===== src/rtl/cook_timer_ctrl.sv =====
// cook_timer_ctrl
// Kitchen countdown timer controller. mm:ss is set in IDLE with the
// increment buttons, counts down in RUN on the 1 Hz strobe, can be paused,
// and raises a self-clearing alarm when it reaches 00:00. All outputs come
// straight from registers.
module cook_timer_ctrl #(
  parameter int unsigned ALARM_SEC = 10
) (
  input  logic       clk,
  input  logic       reset_n,
  input  logic       clk_sec,
  input  logic       btn_start,
  input  logic       btn_inc_min,
  input  logic       btn_inc_sec,
  input  logic       btn_clear,
  output logic [3:0] min10,
  output logic [3:0] min1,
  output logic [3:0] sec10,
  output logic [3:0] sec1,
  output logic [1:0] state,
  output logic       alarm,
  output logic       done_pulse
);

  typedef enum logic [1:0] {
    ST_IDLE  = 2'd0,
    ST_RUN   = 2'd1,
    ST_PAUSE = 2'd2,
    ST_ALARM = 2'd3
  } state_t;

  // Last value of the alarm counter before the timeout tick takes us out.
  localparam logic [5:0] ALARM_LAST = 6'(ALARM_SEC - 1);

  // Packed display value: [15:12] min10, [11:8] min1, [7:4] sec10, [3:0] sec1.
  state_t      state_r;
  logic [15:0] value_r;
  logic [15:0] preset_r;
  logic [5:0]  acnt_r;
  logic        alarm_r;
  logic        done_r;

  logic        any_btn_s;
  logic        value_zero_s;
  logic        value_last_s;
  logic        acnt_last_s;
  logic [7:0]  min_inc_s;
  logic [7:0]  sec_inc_s;
  logic [15:0] value_dec_s;

  // Increment a two-digit BCD pair modulo 60 (tens 0-5, units 0-9).
  function automatic logic [7:0] bcd_inc60(input logic [7:0] pair);
    logic [7:0] res;
    if (pair[3:0] == 4'd9) begin
      if (pair[7:4] >= 4'd5) begin
        res = 8'h00;
      end else begin
        res = {pair[7:4] + 4'd1, 4'd0};
      end
    end else begin
      res = {pair[7:4], pair[3:0] + 4'd1};
    end
    return res;
  endfunction

  // Decrement mm:ss by one second with BCD borrows; never called on 00:00.
  function automatic logic [15:0] mmss_dec(input logic [15:0] v);
    logic [3:0] m10;
    logic [3:0] m1;
    logic [3:0] s10;
    logic [3:0] s1;
    m10 = v[15:12];
    m1  = v[11:8];
    s10 = v[7:4];
    s1  = v[3:0];
    if (s1 != 4'd0) begin
      s1 = s1 - 4'd1;
    end else begin
      s1 = 4'd9;
      if (s10 != 4'd0) begin
        s10 = s10 - 4'd1;
      end else begin
        s10 = 4'd5;
        if (m1 != 4'd0) begin
          m1 = m1 - 4'd1;
        end else begin
          m1 = 4'd9;
          if (m10 != 4'd0) begin
            m10 = m10 - 4'd1;
          end else begin
            m10 = 4'd0;
          end
        end
      end
    end
    return {m10, m1, s10, s1};
  endfunction

  // Next-value candidates and decode flags shared by the state machine.
  always_comb begin
    any_btn_s    = btn_clear | btn_start | btn_inc_min | btn_inc_sec;
    value_zero_s = (value_r == 16'h0000);
    value_last_s = (value_r == 16'h0001);
    acnt_last_s  = (acnt_r == ALARM_LAST);
    min_inc_s    = bcd_inc60(value_r[15:8]);
    sec_inc_s    = bcd_inc60(value_r[7:0]);
    if (value_zero_s) begin
      value_dec_s = 16'h0000;
    end else begin
      value_dec_s = mmss_dec(value_r);
    end
  end

  // Timer state machine: button priority clear > start > inc_min > inc_sec.
  always_ff @(posedge clk or negedge reset_n) begin
    if (!reset_n) begin
      state_r  <= ST_IDLE;
      value_r  <= 16'h0000;
      preset_r <= 16'h0000;
      acnt_r   <= 6'd0;
      alarm_r  <= 1'b0;
      done_r   <= 1'b0;
    end else begin
      done_r <= 1'b0;
      case (state_r)
        ST_IDLE: begin
          if (btn_clear) begin
            value_r <= 16'h0000;
          end else if (btn_start) begin
            // A start at 00:00 is swallowed and blocks the lower buttons.
            if (!value_zero_s) begin
              preset_r <= value_r;
              state_r  <= ST_RUN;
            end else begin
              state_r  <= ST_IDLE;
            end
          end else if (btn_inc_min) begin
            value_r[15:8] <= min_inc_s;
          end else if (btn_inc_sec) begin
            value_r[7:0] <= sec_inc_s;
          end else begin
            state_r <= ST_IDLE;
          end
        end
        ST_RUN: begin
          if (btn_clear) begin
            value_r <= 16'h0000;
            state_r <= ST_IDLE;
          end else if (btn_start) begin
            // A coincident tick is dropped so the paused value is exact.
            state_r <= ST_PAUSE;
          end else if (clk_sec) begin
            if (value_last_s) begin
              value_r <= 16'h0000;
              state_r <= ST_ALARM;
              alarm_r <= 1'b1;
              done_r  <= 1'b1;
              acnt_r  <= 6'd0;
            end else begin
              value_r <= value_dec_s;
            end
          end else begin
            state_r <= ST_RUN;
          end
        end
        ST_PAUSE: begin
          if (btn_clear) begin
            value_r <= 16'h0000;
            state_r <= ST_IDLE;
          end else if (btn_start) begin
            state_r <= ST_RUN;
          end else begin
            state_r <= ST_PAUSE;
          end
        end
        ST_ALARM: begin
          if (any_btn_s) begin
            // Buttons override a coincident tick; only clear discards the preset.
            state_r <= ST_IDLE;
            alarm_r <= 1'b0;
            acnt_r  <= 6'd0;
            if (btn_clear) begin
              value_r <= 16'h0000;
            end else begin
              value_r <= preset_r;
            end
          end else if (clk_sec) begin
            if (acnt_last_s) begin
              state_r <= ST_IDLE;
              alarm_r <= 1'b0;
              acnt_r  <= 6'd0;
              value_r <= preset_r;
            end else begin
              acnt_r <= acnt_r + 6'd1;
            end
          end else begin
            state_r <= ST_ALARM;
          end
        end
        default: begin
          state_r <= ST_IDLE;
          value_r <= 16'h0000;
          acnt_r  <= 6'd0;
          alarm_r <= 1'b0;
        end
      endcase
    end
  end

  assign state      = state_r;
  assign min10      = value_r[15:12];
  assign min1       = value_r[11:8];
  assign sec10      = value_r[7:4];
  assign sec1       = value_r[3:0];
  assign alarm      = alarm_r;
  assign done_pulse = done_r;

endmodule


===== config.mk =====
export PLATFORM = ihp-sg13g2
export DESIGN_NAME = cook_timer_ctrl
export DESIGN_NICKNAME = d
export VERILOG_FILES = /design/src/rtl/cook_timer_ctrl.sv
export SDC_FILE = /design/constraint.sdc
export NUM_CORES = 1
export LEC_CHECK = 0
export BUFFER_PORTS_ARGS = -buffer_cell sg13g2_buf_2
export CAP_MARGIN = 20
export CORE_UTILIZATION = 51
export DETAILED_ROUTE_END_ITERATION = 6
export MAX_ROUTING_LAYER = Metal4
export PLACE_DENSITY = 0.8
export SETUP_SLACK_MARGIN = 0.1
export SLEW_MARGIN = 20
export SYNTH_ARGS = -nofsm -noshare
export SYNTH_HDL_FRONTEND = slang
export SYNTH_SLANG_ARGS = --single-unit

===== constraint.sdc =====
create_clock -name clk -period 1.5 [get_ports clk]
set_input_delay 0.225 -clock clk [delete_from_list [all_inputs] [get_ports clk]]
set_output_delay 0.225 -clock clk [all_outputs]
set_load 0.02 [all_outputs]

===== ihp-sg13g2_excerpts/config.mk =====
# Excerpt of ihp-sg13g2/config.mk
# The design's config.mk overrides what is set with ?=.
export DONT_USE_CELLS += \
sg13g2_lgcp_1 \
sg13g2_sighold \
sg13g2_slgcp_1 \
sg13g2_dfrbp_2
export IO_PLACER_V ?= Metal2
export IO_PLACER_H ?= Metal3
export MIN_ROUTING_LAYER    ?= Metal2
export MAX_ROUTING_LAYER    ?= Metal5

===== ihp-sg13g2_excerpts/tech.lef =====
# Excerpt of ihp-sg13g2/lef/sg13g2_tech.lef
LAYER Metal1
  TYPE ROUTING ;
  DIRECTION HORIZONTAL ;
  PITCH 0.42 ;
  WIDTH 0.16 ;
END Metal1
LAYER Metal2
  TYPE ROUTING ;
  DIRECTION VERTICAL ;
  PITCH 0.48 ;
  WIDTH 0.20 ;
END Metal2
LAYER Metal3
  TYPE ROUTING ;
  DIRECTION HORIZONTAL ;
  PITCH 0.42 ;
  WIDTH 0.20 ;
END Metal3
LAYER Metal4
  TYPE ROUTING ;
  DIRECTION VERTICAL ;
  PITCH 0.48 ;
  WIDTH 0.20 ;
END Metal4
LAYER Metal5
  TYPE ROUTING ;
  DIRECTION HORIZONTAL ;
  PITCH 0.42 ;
  WIDTH 0.20 ;
END Metal5
# Excerpt of ihp-sg13g2/lef/sg13g2_stdcell.lef
SITE CoreSite
  CLASS CORE ;
  SIZE 0.48 BY 3.78 ;
END CoreSite

===== ihp-sg13g2_excerpts/setRC.tcl =====
# Excerpt of ihp-sg13g2/setRC.tcl
# kohm/um and pF/um, for estimates until the routed wires are extracted.
set_layer_rc -layer Metal2 -resistance 2.53519E-03 -capacitance 1.69121E-04
set_layer_rc -layer Metal3 -resistance 1.54329E-03 -capacitance 1.82832E-04
set_layer_rc -layer Metal4 -resistance 6.31424E-04 -capacitance 1.66454E-04
set_layer_rc -layer Metal5 -resistance 6.84051E-04 -capacitance 8.57431E-05
set_wire_rc -signal -resistance 2.07259E-03 -capacitance 1.73072E-04
set_wire_rc -clock -resistance 2.48603E-03 -capacitance 1.44812E-04

===== ihp-sg13g2_excerpts/cells.lib =====
/* An excerpt, not the whole library; the values are those that the flow read. Cells: for some kinds
   of gate, the type with the most instances after synthesis of the first run. Some cells of the
   worst setup path after synthesis of the first run are included. Delay tables are given for some
   arcs of that path, cut to the rows and columns near its slews and loads. Where several tables fit
   an arc's edges, the slowest sets its delay; tables that set no delay on this path are left out.
   Other cells, attributes and tables are omitted. */
/* ihp-sg13g2/lib/sg13g2_stdcell_typ_1p20V_25C.lib */
library (sg13g2_stdcell_typ_1p20V_25C) {
  delay_model : table_lookup;
  capacitive_load_unit (1,pf);
  leakage_power_unit : "1pW";
  time_unit : "1ns";
  voltage_unit : "1V";
  input_threshold_pct_fall : 50;
  input_threshold_pct_rise : 50;
  nom_temperature : 25;
  nom_voltage : 1.2;
  output_threshold_pct_fall : 50;
  output_threshold_pct_rise : 50;
  slew_lower_threshold_pct_fall : 20;
  slew_lower_threshold_pct_rise : 20;
  slew_upper_threshold_pct_fall : 80;
  slew_upper_threshold_pct_rise : 80;
  operating_conditions (sg13g2_stdcell_typ_1p20V_25C) {
    process : 1;
    temperature : 25;
    voltage : 1.2;
  }
  lu_table_template (TIMING_DELAY_7x7ds1) {
    variable_1 : input_net_transition;
    variable_2 : total_output_net_capacitance;
  }
  cell (sg13g2_a21o_1) {
    area : 12.7008;
    pin (X) {
      direction : "output";
      function : "((A1*A2)+B1)";
      timing () {
        related_pin : "B1";
        timing_sense : positive_unate;
        timing_type : combinational;
        when : "(A1 * !A2)";
        cell_rise (TIMING_DELAY_7x7ds1) {
          index_1 ("0.0186, 0.0966");
          index_2 ("0.001, 0.0234");
          values ( \
            "0.0528939, 0.119182", \
            "0.0869486, 0.154797" \
          );
        }
      }
    }
    pin (A1) {
      direction : "input";
      capacitance : 0.00271758;
    }
    pin (A2) {
      direction : "input";
      capacitance : 0.00280734;
    }
    pin (B1) {
      direction : "input";
      capacitance : 0.00263163;
    }
  }
  cell (sg13g2_buf_16) {
    area : 45.36;
    pin (X) {
      direction : "output";
      function : "A";
      timing () {
        related_pin : "A";
        timing_sense : positive_unate;
        timing_type : combinational;
        cell_fall (TIMING_DELAY_7x7ds1) {
          index_1 ("0.0966, 0.174");
          index_2 ("0.001, 0.3744, 0.624");
          values ( \
            "0.100157, 0.167888, 0.203552", \
            "0.124746, 0.194519, 0.230303" \
          );
        }
      }
    }
    pin (A) {
      direction : "input";
      capacitance : 0.0170499;
    }
  }
  cell (sg13g2_dfrbpq_1) {
    area : 48.9888;
    cell_leakage_power : 510.516;
    pin (Q) {
      direction : "output";
      function : "IQ";
      timing () {
        related_pin : "CLK";
        timing_sense : non_unate;
        timing_type : rising_edge;
        cell_fall (TIMING_DELAY_7x7ds1) {
          index_1 ("0.0186, 0.0966");
          index_2 ("0.0234, 0.039, 0.0648");
          values ( \
            "0.209118, 0.243731, 0.300859", \
            "0.246853, 0.281603, 0.338701" \
          );
        }
      }
    }
    pin (CLK) {
      direction : "input";
      capacitance : 0.00276968;
    }
    pin (D) {
      direction : "input";
      capacitance : 0.00141962;
    }
    pin (RESET_B) {
      direction : "input";
      capacitance : 0.00508666;
    }
    ff (IQ,IQN) {
      clear : "RESET_B'";
      clocked_on : "CLK";
      next_state : "D";
    }
  }
  cell (sg13g2_nand2_1) {
    area : 7.2576;
    cell_leakage_power : 81.2456;
    pin (Y) {
      direction : "output";
      function : "!(A*B)";
    }
    pin (A) {
      direction : "input";
      capacitance : 0.00288593;
    }
    pin (B) {
      direction : "input";
      capacitance : 0.00297812;
    }
  }
  cell (sg13g2_nand3_1) {
    area : 9.072;
    pin (Y) {
      direction : "output";
      function : "!(A*B*C)";
      timing () {
        related_pin : "B";
        timing_sense : negative_unate;
        timing_type : combinational;
        cell_fall (TIMING_DELAY_7x7ds1) {
          index_1 ("0.0966, 0.174, 0.3294, 0.6408");
          index_2 ("0.001, 0.0234, 0.039");
          values ( \
            "0.0793009, 0.223065, 0.316535", \
            "0.0964369, 0.254611, 0.349713", \
            "0.119542, 0.308527, 0.411013", \
            "0.151558, 0.395689, 0.514605" \
          );
        }
      }
    }
    pin (A) {
      direction : "input";
      capacitance : 0.00287977;
    }
    pin (B) {
      direction : "input";
      capacitance : 0.00300949;
    }
    pin (C) {
      direction : "input";
      capacitance : 0.00297917;
    }
  }
  cell (sg13g2_nor2_1) {
    area : 7.2576;
    cell_leakage_power : 82.9235;
    pin (Y) {
      direction : "output";
      function : "!(A+B)";
    }
    pin (A) {
      direction : "input";
      capacitance : 0.00304068;
    }
    pin (B) {
      direction : "input";
      capacitance : 0.00291906;
    }
  }
  cell (sg13g2_o21ai_1) {
    area : 9.072;
    cell_leakage_power : 126.64;
    pin (Y) {
      direction : "output";
      function : "!((A1+A2)*B1)";
    }
    pin (A1) {
      direction : "input";
      capacitance : 0.00337155;
    }
    pin (A2) {
      direction : "input";
      capacitance : 0.0033406;
    }
    pin (B1) {
      direction : "input";
      capacitance : 0.00320963;
    }
  }
}

---- Cells and area after synthesis of the first run, for the excerpt's cell types ----
cells by type
  library cell      count  total area (µm²)
  dfrbpq_1          42     2057.5
  o21ai_1           40     362.9
  nor2_1            28     203.2
  nand2_1           25     181.4
  nand3_1           14     127.0
  a21o_1            12     152.4
  buf_16            1      45.4
  other types (25)  153    1726.9
  all cells         315    4856.7

---- Cell delays on the worst setup path before layout of the first run ----
No wires, ideal clock.
launch
  path kind ............................... reg-to-reg
  launch clock arrival .................... 0.0000 ns
arc by arc
  library cell  timing arc  edge in and out  input transition (ns)  fanout  load capacitance (pF)  cell delay (ns)  arrival at the output (ns)
  dfrbpq_1      CLK->Q      rise->fall       0.0000                 2       0.0368                 0.2297           0.2297
  buf_16        A->X        fall->fall       0.1184                 9       0.0322                 0.1128           0.3425
  nor4_2        A->Y        fall->rise       0.0257                 5       0.0153                 0.1995           0.5420
  nand4_1       B->Y        rise->fall       0.1972                 5       0.0136                 0.2324           0.7744
  a221oi_1      B2->Y       fall->rise       0.2013                 2       0.0091                 0.2389           1.0134
  nand3_1       B->Y        rise->fall       0.1933                 1       0.0036                 0.1177           1.1311
  buf_4         A->X        fall->fall       0.0856                 7       0.0293                 0.1145           1.2456
  nor3_2        B->Y        fall->rise       0.0389                 1       0.0027                 0.0787           1.3243
  a21o_1        B1->X       rise->rise       0.0684                 1       0.0014                 0.0759           1.4002
end of the path
  arrival ................................. 1.4002 ns
  required time ........................... 1.3820 ns
  path slack .............................. -0.0182 ns

==> qor.yml, run 1 <==
status:
  status: "complete, no violations"
power:
  comb_power_share_pct: 37.6
  clockPowerShare_pct: 12.8
  p_per_area_mw_per_mm2: 720
  p_sw_w: 0.00129
  switching_share_pct: 32.2
  seqPwrFrac_pct: 49.6
  ir_worst_vdd_v: 0.00869
  internal_power_w: 0.00271
  leakagePower_nw: 255
place:
  dp_hpwl_um: 7350
  port_buffers: 26
  gp_congestion: 0.597
logic_synthesis:
  synth_nets: 322
  yosys_warnings: 1
  synth_most_common_cell: "dfrbpq_1"
  yosysSeqAreaShare_pct: 42.4
  ys_types: 32
  synth_commonest_cells: "42 x dfrbpq_1, 40 x o21ai_1, 28 x nor2_1, 25 x nand2_1, 16 x mux2_1"
  syn_inst: 315
  synth_area_leaders: "dfrbpq_1 42%, o21ai_1 7.5%, mux2_1 6.0%"
  synthFlopType: "dfrbpq_1"
  synth_top_area_cell: "dfrbpq_1"
  syn_area_per_cell_sq_um: 15.4
  synth_top_area_share_pct: 42.4
  syn_area_sq_mm: 0.00486
  ys_ff_latch: 42
setup_path:
  cp_num_buf_inv: 2
  crit_family: "simple AND/OR/NAND/NOR gates"
  crit_type: "reg -> reg"
  start_kind: "register"
  worstPathArrival_ns: 1.54
  critPathSlowestCell: "nand4_1"
  path_cells: "nor4_2, nand4_1, a221oi_1, buf_1, nand2_2, buf_1, o21ai_1"
  cp_common_cell: "buf_1"
  max_stage_delay_ns: 0.26
  end_kind: "register"
  path_max_fanout: 7
  required_ns: 1.60
drt:
  viasPerCell: 6.61
  vias: 2632
  wl_per_cell_um: 24.8
  drcViolationCount: 0
  drtPass1Iterations: 5
  drt_iter0_drc: 207
  wirelength_um: 9860
  ant_nets: 0
global_routing:
  grt_pass1_vias: 2606
  grt_max_degree: 9
  grt_first_pass_wirelength_um: 15800
  gr-total-overflow: 0
  grtUsageTotal_pct: 10.9
  antenna_found_initial: 0
timing:
  min_period_ns: 1.44
  slew_headroom_pct: 89.7
  whs_ns: 0.227
  tns_ns: 0
  fanout_violations: 0
  setup_viol: 0
  max_freq_ghz: 0.695
  tightestPinTransition_ns: 0.259
  hold_violations: 0
  rsz0062_at_grt: "true"
  period_share_pct: 95.9
  maxSlewViolCount: 0
  skew_ns: 0.00630
clock_tree:
  clk_pin_slew_ns: 0.05
  cts_tree: "done"
  numCtsBuffers: 9
  cts-root-buf: "buf_4"
  clockBufferDepth: 2
  clk_latency_ns: 0.24
  cts_sinks: 42
  h-tree-depth: 3
die:
  taps: 0
  die_area_sq_mm: 0.0176
  pin_count: 27
  num_rows: 25
  die_y_um: 133
  start_util_pct: 53.0
  core_sq_mm: 0.00916
  die_x_um: 133
cells_and_area:
  fin_util_pct: 60.5
  nFillCells: 490
  area_delta_synth_final_pct: 14.1
  drive_gt1_share_pct: 17.3
  seqCellArea_sq_mm: 0.00207
  diodes: 0
  nets: 401
  multi_input_area_sq_mm: 0.00250
flow_run:
  maxCapViolCount: 0
min_path:
  hold_path_class: "in -> reg"
[logic make-up (layout without fill, tap and decap cells)]
logic type                after synthesis  count (layout)  share of synthesized area [%]
DFF                                    42              42                           42.4
buffers and inverters                  36             119                           7.10
and+or+nand+nor                       133             133                           25.1
AOI/OAI and AO/OA                      84              84                           18.1
xor gates and xnor gates                3               3                          0.897
muxes                                  17              17                           6.39
[what timing repair did]
item / 4_1_cts / 5_1_grt
gates resized for setup: 2 / 9
pin swaps: 2 / 12
setup buffers: 2 / 7
endpoints found under the setup margin: 19 / 32
hold buffers: 0 / 0
[registers in the layout, indices dropped and copies added (netlist names)]
| register | count |
|---|---|
| alarm | 1 |
| preset_r | 16 |
| done_pulse | 1 |
| state | 2 |
| acnt_r | 6 |
| value_r | 16 |
[path summary, 6_finish.rpt]
| path | startpoint | to | slack, ns | depth (start not counted) |
|---|---|---|---|---|
| max | value_r[12]$_DFFE_PN0P_ | value_r[11]$_DFFE_PN0P_ | 0.06 | 7 |
| min | btn_start | state[0]$_DFFE_PN0P_ | 0.23 | 3 |
| max reg2reg | value_r[12]$_DFFE_PN0P_ | value_r[11]$_DFFE_PN0P_ | 0.06 | 7 |
| min reg2reg | preset_r[15]$_DFFE_PN0P_ | value_r[15]$_DFFE_PN0P_ | 0.30 | 2 |
| max in group asynchronous | reset_n | acnt_r[0]$_DFFE_PN0P_ | 0.92 | 3 |
| min in group asynchronous | reset_n | state[0]$_DFFE_PN0P_ | 0.24 | 1 |
[per-stage QoR]
stage / setup slack [ns] / total power (W) / cell area (sq um) / instances
after floorplan: 0.0885 / 0.00300 / 4890 / 315
after global placement: 0.0248 / 0.00340 / 5270 / 374
after detailed placement: 0.0443 / 0.00341 / 5270 / 374
after CTS: 0.0975 / 0.00394 / 5460 / 391
after global routing: 0.00539 / 0.00421 / 5540 / 398
final: 0.0619 / 0.00399 / 5540 / 398
[area by class of cell]
type,instances,share of cell area (%)
multi-input cells,237,45.0
flip-flops and latches,42,37.3
repair buffers,89,13.2
clock buffers,9,2.36
inverters,15,1.51
clock inverters,6,0.589
[power groups by stage]
stage / sequential, W / clock (W) / combinational, W
3_5_place_dp: 0.00200 / 0 / 0.00142
6_report: 0.00198 / 0.000511 / 0.00150
3_3_place_gp: 0.00200 / 0 / 0.00140
4_1_cts: 0.00198 / 0.000518 / 0.00144
5_1_grt: 0.00200 / 0.000575 / 0.00163
2_1_floorplan: 0.00204 / 0 / 0.000959
[layout by cell type, fill, tap and decap left out, drive strengths merged]
master	synthesis	layout
a221oi	10	10
nand3	14	14
nor2b	5	5
inv	15	21
mux2	17	17
or2	2	2
nand2	26	26
xnor2	1	1
a22oi	11	11
nor3	16	16
nand2b	9	9
buf	21	98
o21ai	40	40
nor4	10	10
a21oi	11	11
nand4	6	6
nand3b	3	3
or3	2	2
and2	8	8
nor2	28	28
xor2	2	2
a21o	12	12
dfrbpq	42	42
and3	4	4
[worst register-to-register path, stage delays in order, from the launching register on]
cell and delay (ns):
dfrbpq_2 0.20, nor4_2 0.20, nand4_1 0.26, a221oi_1 0.22
buf_1 0.12, nand2_2 0.12, buf_1 0.10, o21ai_1 0.09
[per-layer routing]
| layer | vias to the layer above | part of all wire [%] | track usage, % | wire length (um) |
|---|---|---|---|---|
| Metal5 | - | 0 | - | 0 |
| Metal3 | 107 | 44 | 12.5 | 4370 |
| Metal4 | 0 | 4.7 | 0.348 | 462 |
| Metal1 | 1324 | - | - | - |
| Metal2 | 1201 | 51 | 19.5 | 5030 |
Power figures use the tool's default switching activity.
==> inputs of run 2 (changes only) <==
Settings changed: CELL_PAD_IN_SITES_DETAIL_PLACEMENT from default to 1, CELL_PAD_IN_SITES_GLOBAL_PLACEMENT from default to 1, CORE_UTILIZATION 51 to 43, PLACE_DENSITY 0.8 to 0.84.
==> qor.yml, run 2 (same netlist as run 1, synthesis figures left out) <==
status:
  status: "complete, no violations"
setup_path:
  critPathCapture: "value_r[13]$_DFFE_PN0P_"
  rr_worst_depth: 7
  worstPathArrival_ns: 1.58
  required_ns: 1.62
  critPathLaunch: "value_r[9]$_DFFE_PN0P_"
  r2r_slack_ns: 0.04
  crit_type: "reg -> reg"
  path_max_fanout: 7
  r2r-end: "value_r[13]$_DFFE_PN0P_"
  rr_startpoint: "value_r[9]$_DFFE_PN0P_"
  end_kind: "register"
  start_kind: "register"
power:
  p_sw_w: 0.00136
  internal_power_w: 0.00280
  ir_worst_vdd_v: 0.00548
  clockPowerShare_pct: 12.2
  seqPwrFrac_pct: 47.5
  leakagePower_nw: 298
  switching_share_pct: 32.8
  comb_power_share_pct: 40.3
  finalPower_w: 0.00416
  p_per_area_mw_per_mm2: 727
drt:
  viasPerCell: 6.56
  drt_iter0_drc: 173
  drtPass1Iterations: 4
  ant_nets: 0
  wirelength_um: 11500
  wl_per_cell_um: 27.9
  metal2_length_um: 6280
  drcViolationCount: 0
  metal4_length_um: 342
  metal3_length_um: 4890
  vias: 2709
cells_and_area:
  diodes: 0
  layout_common_cells: "66 x buf_1, 40 x o21ai_1, 31 x dfrbpq_1, 31 x buf_2, 28 x nor2_1"
  reg_top3: "preset_r (16), value_r (16), acnt_r (6)"
  nFillCells: 776
  fin_util_pct: 53.1
  layoutNonFillerInstCount: 413
  area_delta_synth_final_pct: 17.7
  layout_commonest_cell: "buf_1"
  drive_gt1_share_pct: 18.6
  nets: 416
die:
  pin_count: 27
  die_area_sq_mm: 0.0200
  num_rows: 27
  die_x_um: 141
  die_y_um: 141
  taps: 0
  start_util_pct: 45.1
  core_sq_mm: 0.0108
timing:
  slew_headroom_pct: 87.0
  setup_viol: 0
  period_share_pct: 97.4
  skew_ns: 0.00493
  min_period_ns: 1.46
  rsz0062_at_grt: "true"
  maxSlewViolCount: 0
  max_freq_ghz: 0.684
  fanout_violations: 0
  tightestPinTransition_ns: 0.325
  hold_violations: 0
place:
  port_buffers: 26
  dp_hpwl_um: 8650
  place_inst: 381
  gp_congestion: 0.578
global_routing:
  gr-total-overflow: 0
  grt_first_pass_wirelength_um: 18200
  antenna_found_initial: 0
  grt_pass1_vias: 2818
  grtUsageTotal_pct: 11.2
  grt_max_degree: 9
clock_tree:
  cts_tree: "done"
  numCtsBuffers: 9
  clockBufferDepth: 2
  cts-root-buf: "buf_4"
  cts_sinks: 42
  clk_pin_slew_ns: 0.05
  h-tree-depth: 3
  clk_latency_ns: 0.24
  holdBufCountCts: 0
min_path:
  hold_path_class: "in -> reg"
flow_run:
  maxCapViolCount: 0
## run 2: cell types whose count changed in the layout (fill, tap and decap cells not counted)
cell      before  now
buf_1         52   66
dfrbpq_1      35   31
dfrbpq_2       7   11
buf_2         34   31
buf_4         12   14
buf_8          0    2
nand2_1       24   22
nand2_2        2    4
nor4_1         5    4
nor4_2         5    6
## run 2: routing by layer
layer | part of all wire [%] | track usage (%)
Metal2 | 55 | 21.5
Metal3 | 42 | 11.9
Metal4 | 3.0 | 0
Metal5 | 0 | -
## run 2: worst min path at each step
| stage | from | slack, ns | to | cells after the start |
|---|---|---|---|---|
| after detailed placement | preset_r[15]$_DFFE_PN0P_ | 0.29 | value_r[15]$_DFFE_PN0P_ | 2 |
| after floorplan | preset_r[15]$_DFFE_PN0P_ | 0.26 | value_r[15]$_DFFE_PN0P_ | 2 |
| after global routing | btn_start | 0.20 | state[0]$_DFFE_PN0P_ | 3 |
| after global placement | preset_r[15]$_DFFE_PN0P_ | 0.28 | value_r[15]$_DFFE_PN0P_ | 2 |
| after CTS | btn_start | 0.21 | state[0]$_DFFE_PN0P_ | 3 |
| final | btn_start | 0.22 | state[0]$_DFFE_PN0P_ | 3 |
## run 2: layout make-up
type / count / area [sq um] / share of cell area (%)
clock buffers: 9 / 131 / 2.28
inverters: 15 / 83.5 / 1.46
repair buffers: 104 / 880 / 15.4
multi-input cells: 237 / 2510 / 44.0
clock inverters: 6 / 32.7 / 0.571
flip-flops and latches: 42 / 2080 / 36.3
## run 2: critical path, stage by stage (launching register included)
cell      delay, ns
dfrbpq_1       0.21
nor4_2         0.19
nand4_1        0.21
a221oi_1       0.26
nand3_1        0.16
buf_4          0.13
o21ai_1        0.12
nand2b_1       0.07
## run 2: repair_timing
action / CTS / global route
endpoints found under the setup margin: 21 / 34
pin swaps: 6 / 27
gates cloned: 0 / 0
setup buffers: 3 / 14
resized for setup: 6 / 19
## run 2: power by group through the flow
stage / Clock (W) / Sequential [W] / Combinational [W]
2_1_floorplan: 0 / 0.00204 / 0.000959
3_3_place_gp: 0 / 0.00198 / 0.00145
3_5_place_dp: 0 / 0.00199 / 0.00148
4_1_cts: 0.000522 / 0.00197 / 0.00151
5_1_grt: 0.000573 / 0.00200 / 0.00183
6_report: 0.000507 / 0.00198 / 0.00168
## run 2: stage by stage
stage          area (sq um)  setup TNS [ns]  setup WS, ns  hold slack (ns)
2_1_floorplan          4890               0        0.0885            0.265
4_1_cts                5540               0        0.0871            0.208
6_report               5720               0        0.0383            0.220
5_1_grt                5720          -0.301       -0.0802            0.203
3_5_place_dp           5330          -0.113       -0.0295            0.289
3_3_place_gp           5330               0        0.0377            0.284
==> inputs of run 3 (changes only) <==
Settings changed: CORE_UTILIZATION 43 to 44, CTS_BUF_LIST from default to sg13g2_buf_8, PLACE_DENSITY 0.84 to 0.85.
==> qor.yml, run 3 (same netlist as run 1, synthesis figures left out) <==
min_path:
  hold_path_class: "in -> reg"
  holdPathStages: 3
  worstHoldStart: "btn_start"
  worstHoldEndpoint: "state[0]$_DFFE_PN0P_"
timing:
  tns_ns: 0
  rsz0062_at_grt: "true"
  tightestPinTransition_ns: 0.317
  period_share_pct: 98.4
  skew_ns: 0.00315
  min_period_ns: 1.48
  fanout_violations: 0
  maxSlewViolCount: 0
  max_freq_ghz: 0.677
  setup_viol: 0
  slew_headroom_pct: 87.4
  whs_ns: 0.293
  hold_violations: 0
power:
  finalPower_w: 0.00438
  internal_power_w: 0.00299
  p_sw_w: 0.00139
  p_per_area_mw_per_mm2: 761
  seqPwrFrac_pct: 45.7
  leakagePower_nw: 289
  comb_power_share_pct: 36.9
  switching_share_pct: 31.6
  clockPowerShare_pct: 17.4
  ir_worst_vdd_v: 0.00613
setup_path:
  path_cells: "nor4_2, nand4_1, a221oi_1, buf_1, nand3_1, buf_4, buf_1, a21o_1"
  required_ns: 1.56
  cp_common_cell: "buf_1"
  rr_worst_depth: 8
  worstPathArrival_ns: 1.54
  max_stage_delay_ns: 0.26
  crit_type: "reg -> reg"
  r2r-end: "value_r[14]$_DFFE_PN0P_"
  rr_startpoint: "value_r[12]$_DFFE_PN0P_"
  start_kind: "register"
  critPathSlowestCell: "a221oi_1"
  crit_family: "simple AND/OR/NAND/NOR gates"
  r2r_slack_ns: 0.02
  end_kind: "register"
  path_max_fanout: 6
  cp_num_buf_inv: 3
cells_and_area:
  seqCellArea_sq_mm: 0.00207
  layout_commonest_cell: "buf_1"
  nets: 411
  reg_top3: "preset_r (16), value_r (16), acnt_r (6)"
  layout_common_cells: "63 x buf_1, 40 x o21ai_1, 34 x dfrbpq_1"
  area_delta_synth_final_pct: 18.5
  fin_util_pct: 53.9
  diodes: 0
  drive_gt1_share_pct: 18.6
  nFillCells: 765
  finalInstanceArea_sq_mm: 0.00576
  multi_input_area_sq_mm: 0.00254
clock_tree:
  numCtsBuffers: 9
  cts-root-buf: "buf_8"
  cts_sinks: 42
  cts_tree: "done"
  h-tree-depth: 3
  holdBufCountCts: 0
  clk_latency_ns: 0.17
  clk_pin_slew_ns: 0.03
  clockBufferDepth: 2
place:
  dpl_cell_area_sq_mm: 0.00529
  dp_hpwl_um: 8540
  gp_congestion: 0.578
  port_buffers: 26
drt:
  viasPerCell: 6.74
  drtPass1Iterations: 4
  ant_nets: 0
  vias: 2749
  wirelength_um: 11500
  wl_per_cell_um: 28.3
  drt_iter0_drc: 196
  drcViolationCount: 0
global_routing:
  antenna_found_initial: 0
  grt_max_degree: 9
  grtUsageTotal_pct: 11.3
  gr-total-overflow: 0
  grt_first_pass_wirelength_um: 18100
  grt_pass1_vias: 2756
die:
  num_rows: 27
  taps: 0
  core_sq_mm: 0.0107
  die_y_um: 140
  start_util_pct: 45.5
  die_x_um: 140
  pin_count: 27
  die_area_sq_mm: 0.0196
flow_run:
  maxCapViolCount: 0
status:
  status: "complete, no violations"
## run 3: changes by cell type in the layout (fill, tap and decap cells not counted), sizes merged
cell	change
buf	-5
## run 3: final cells by class
| type | count | share of cell area [%] |
|---|---|---|
| clock buffers | 9 | 3.69 |
| clock inverters | 6 | 0.567 |
| inverters | 15 | 1.45 |
| multi-input cells | 237 | 44.1 |
| flip-flops and latches | 42 | 36.0 |
| repair buffers | 99 | 14.2 |
## run 3: worst max-delay path by stage
stage / start / slack (ns) / to / cells past startpoint
2_1_floorplan: value_r[4]$_DFFE_PN0P_ / 0.09 / value_r[14]$_DFFE_PN0P_ / 8
5_1_grt: value_r[12]$_DFFE_PN0P_ / -0.07 / value_r[14]$_DFFE_PN0P_ / 8
3_3_place_gp: value_r[12]$_DFFE_PN0P_ / 0.05 / value_r[15]$_DFFE_PN0P_ / 7
6_report: value_r[12]$_DFFE_PN0P_ / 0.02 / value_r[14]$_DFFE_PN0P_ / 8
3_5_place_dp: value_r[12]$_DFFE_PN0P_ / -0.05 / acnt_r[3]$_DFFE_PN0P_ / 7
4_1_cts: value_r[13]$_DFFE_PN0P_ / 0.09 / value_r[11]$_DFFE_PN0P_ / 7
## run 3: routing by layer
layer	GRT usage, %	wire (um)	vias up	share of wire [%]
Metal1	-	-	1347	-
Metal3	11.9	4850	85	42
Metal5	-	0	-	0
Metal4	0.285	638	0	5.5
Metal2	21.7	6050	1317	52
## run 3: worst reg2reg max path, stage by stage, from the launching register on
cell and delay [ns]:
dfrbpq_2 0.20, nor4_2 0.19, nand4_1 0.21, a221oi_1 0.26, buf_1 0.13, nand3_1 0.07, buf_4 0.11, buf_1 0.08
a21o_1 0.11
## run 3: per-stage QoR
stage / std cells / setup WS (ns)
CTS: 397 / 0.0935
detailed placement: 376 / -0.0523
floorplan: 315 / 0.0885
global placement: 376 / 0.0486
finish: 408 / 0.0240
global route: 408 / -0.0678
## run 3: timing repair
action | 4_1_cts | 5_1_grt
endpoints found under the setup margin | 19 | 33
endpoints found under the hold margin | 0 | 0
setup buffers | 6 | 11
gates resized for setup | 6 | 17
pin swaps | 7 | 21
## run 3: power by group through the flow
stage | Combinational [W] | Clock (W) | Sequential, W
after floorplan | 0.000959 | 0 | 0.00204
after global placement | 0.00141 | 0 | 0.00200
after detailed placement | 0.00146 | 0 | 0.00201
after CTS | 0.00150 | 0.000781 | 0.00199
after global routing | 0.00177 | 0.000832 | 0.00202
final | 0.00161 | 0.000764 | 0.00200
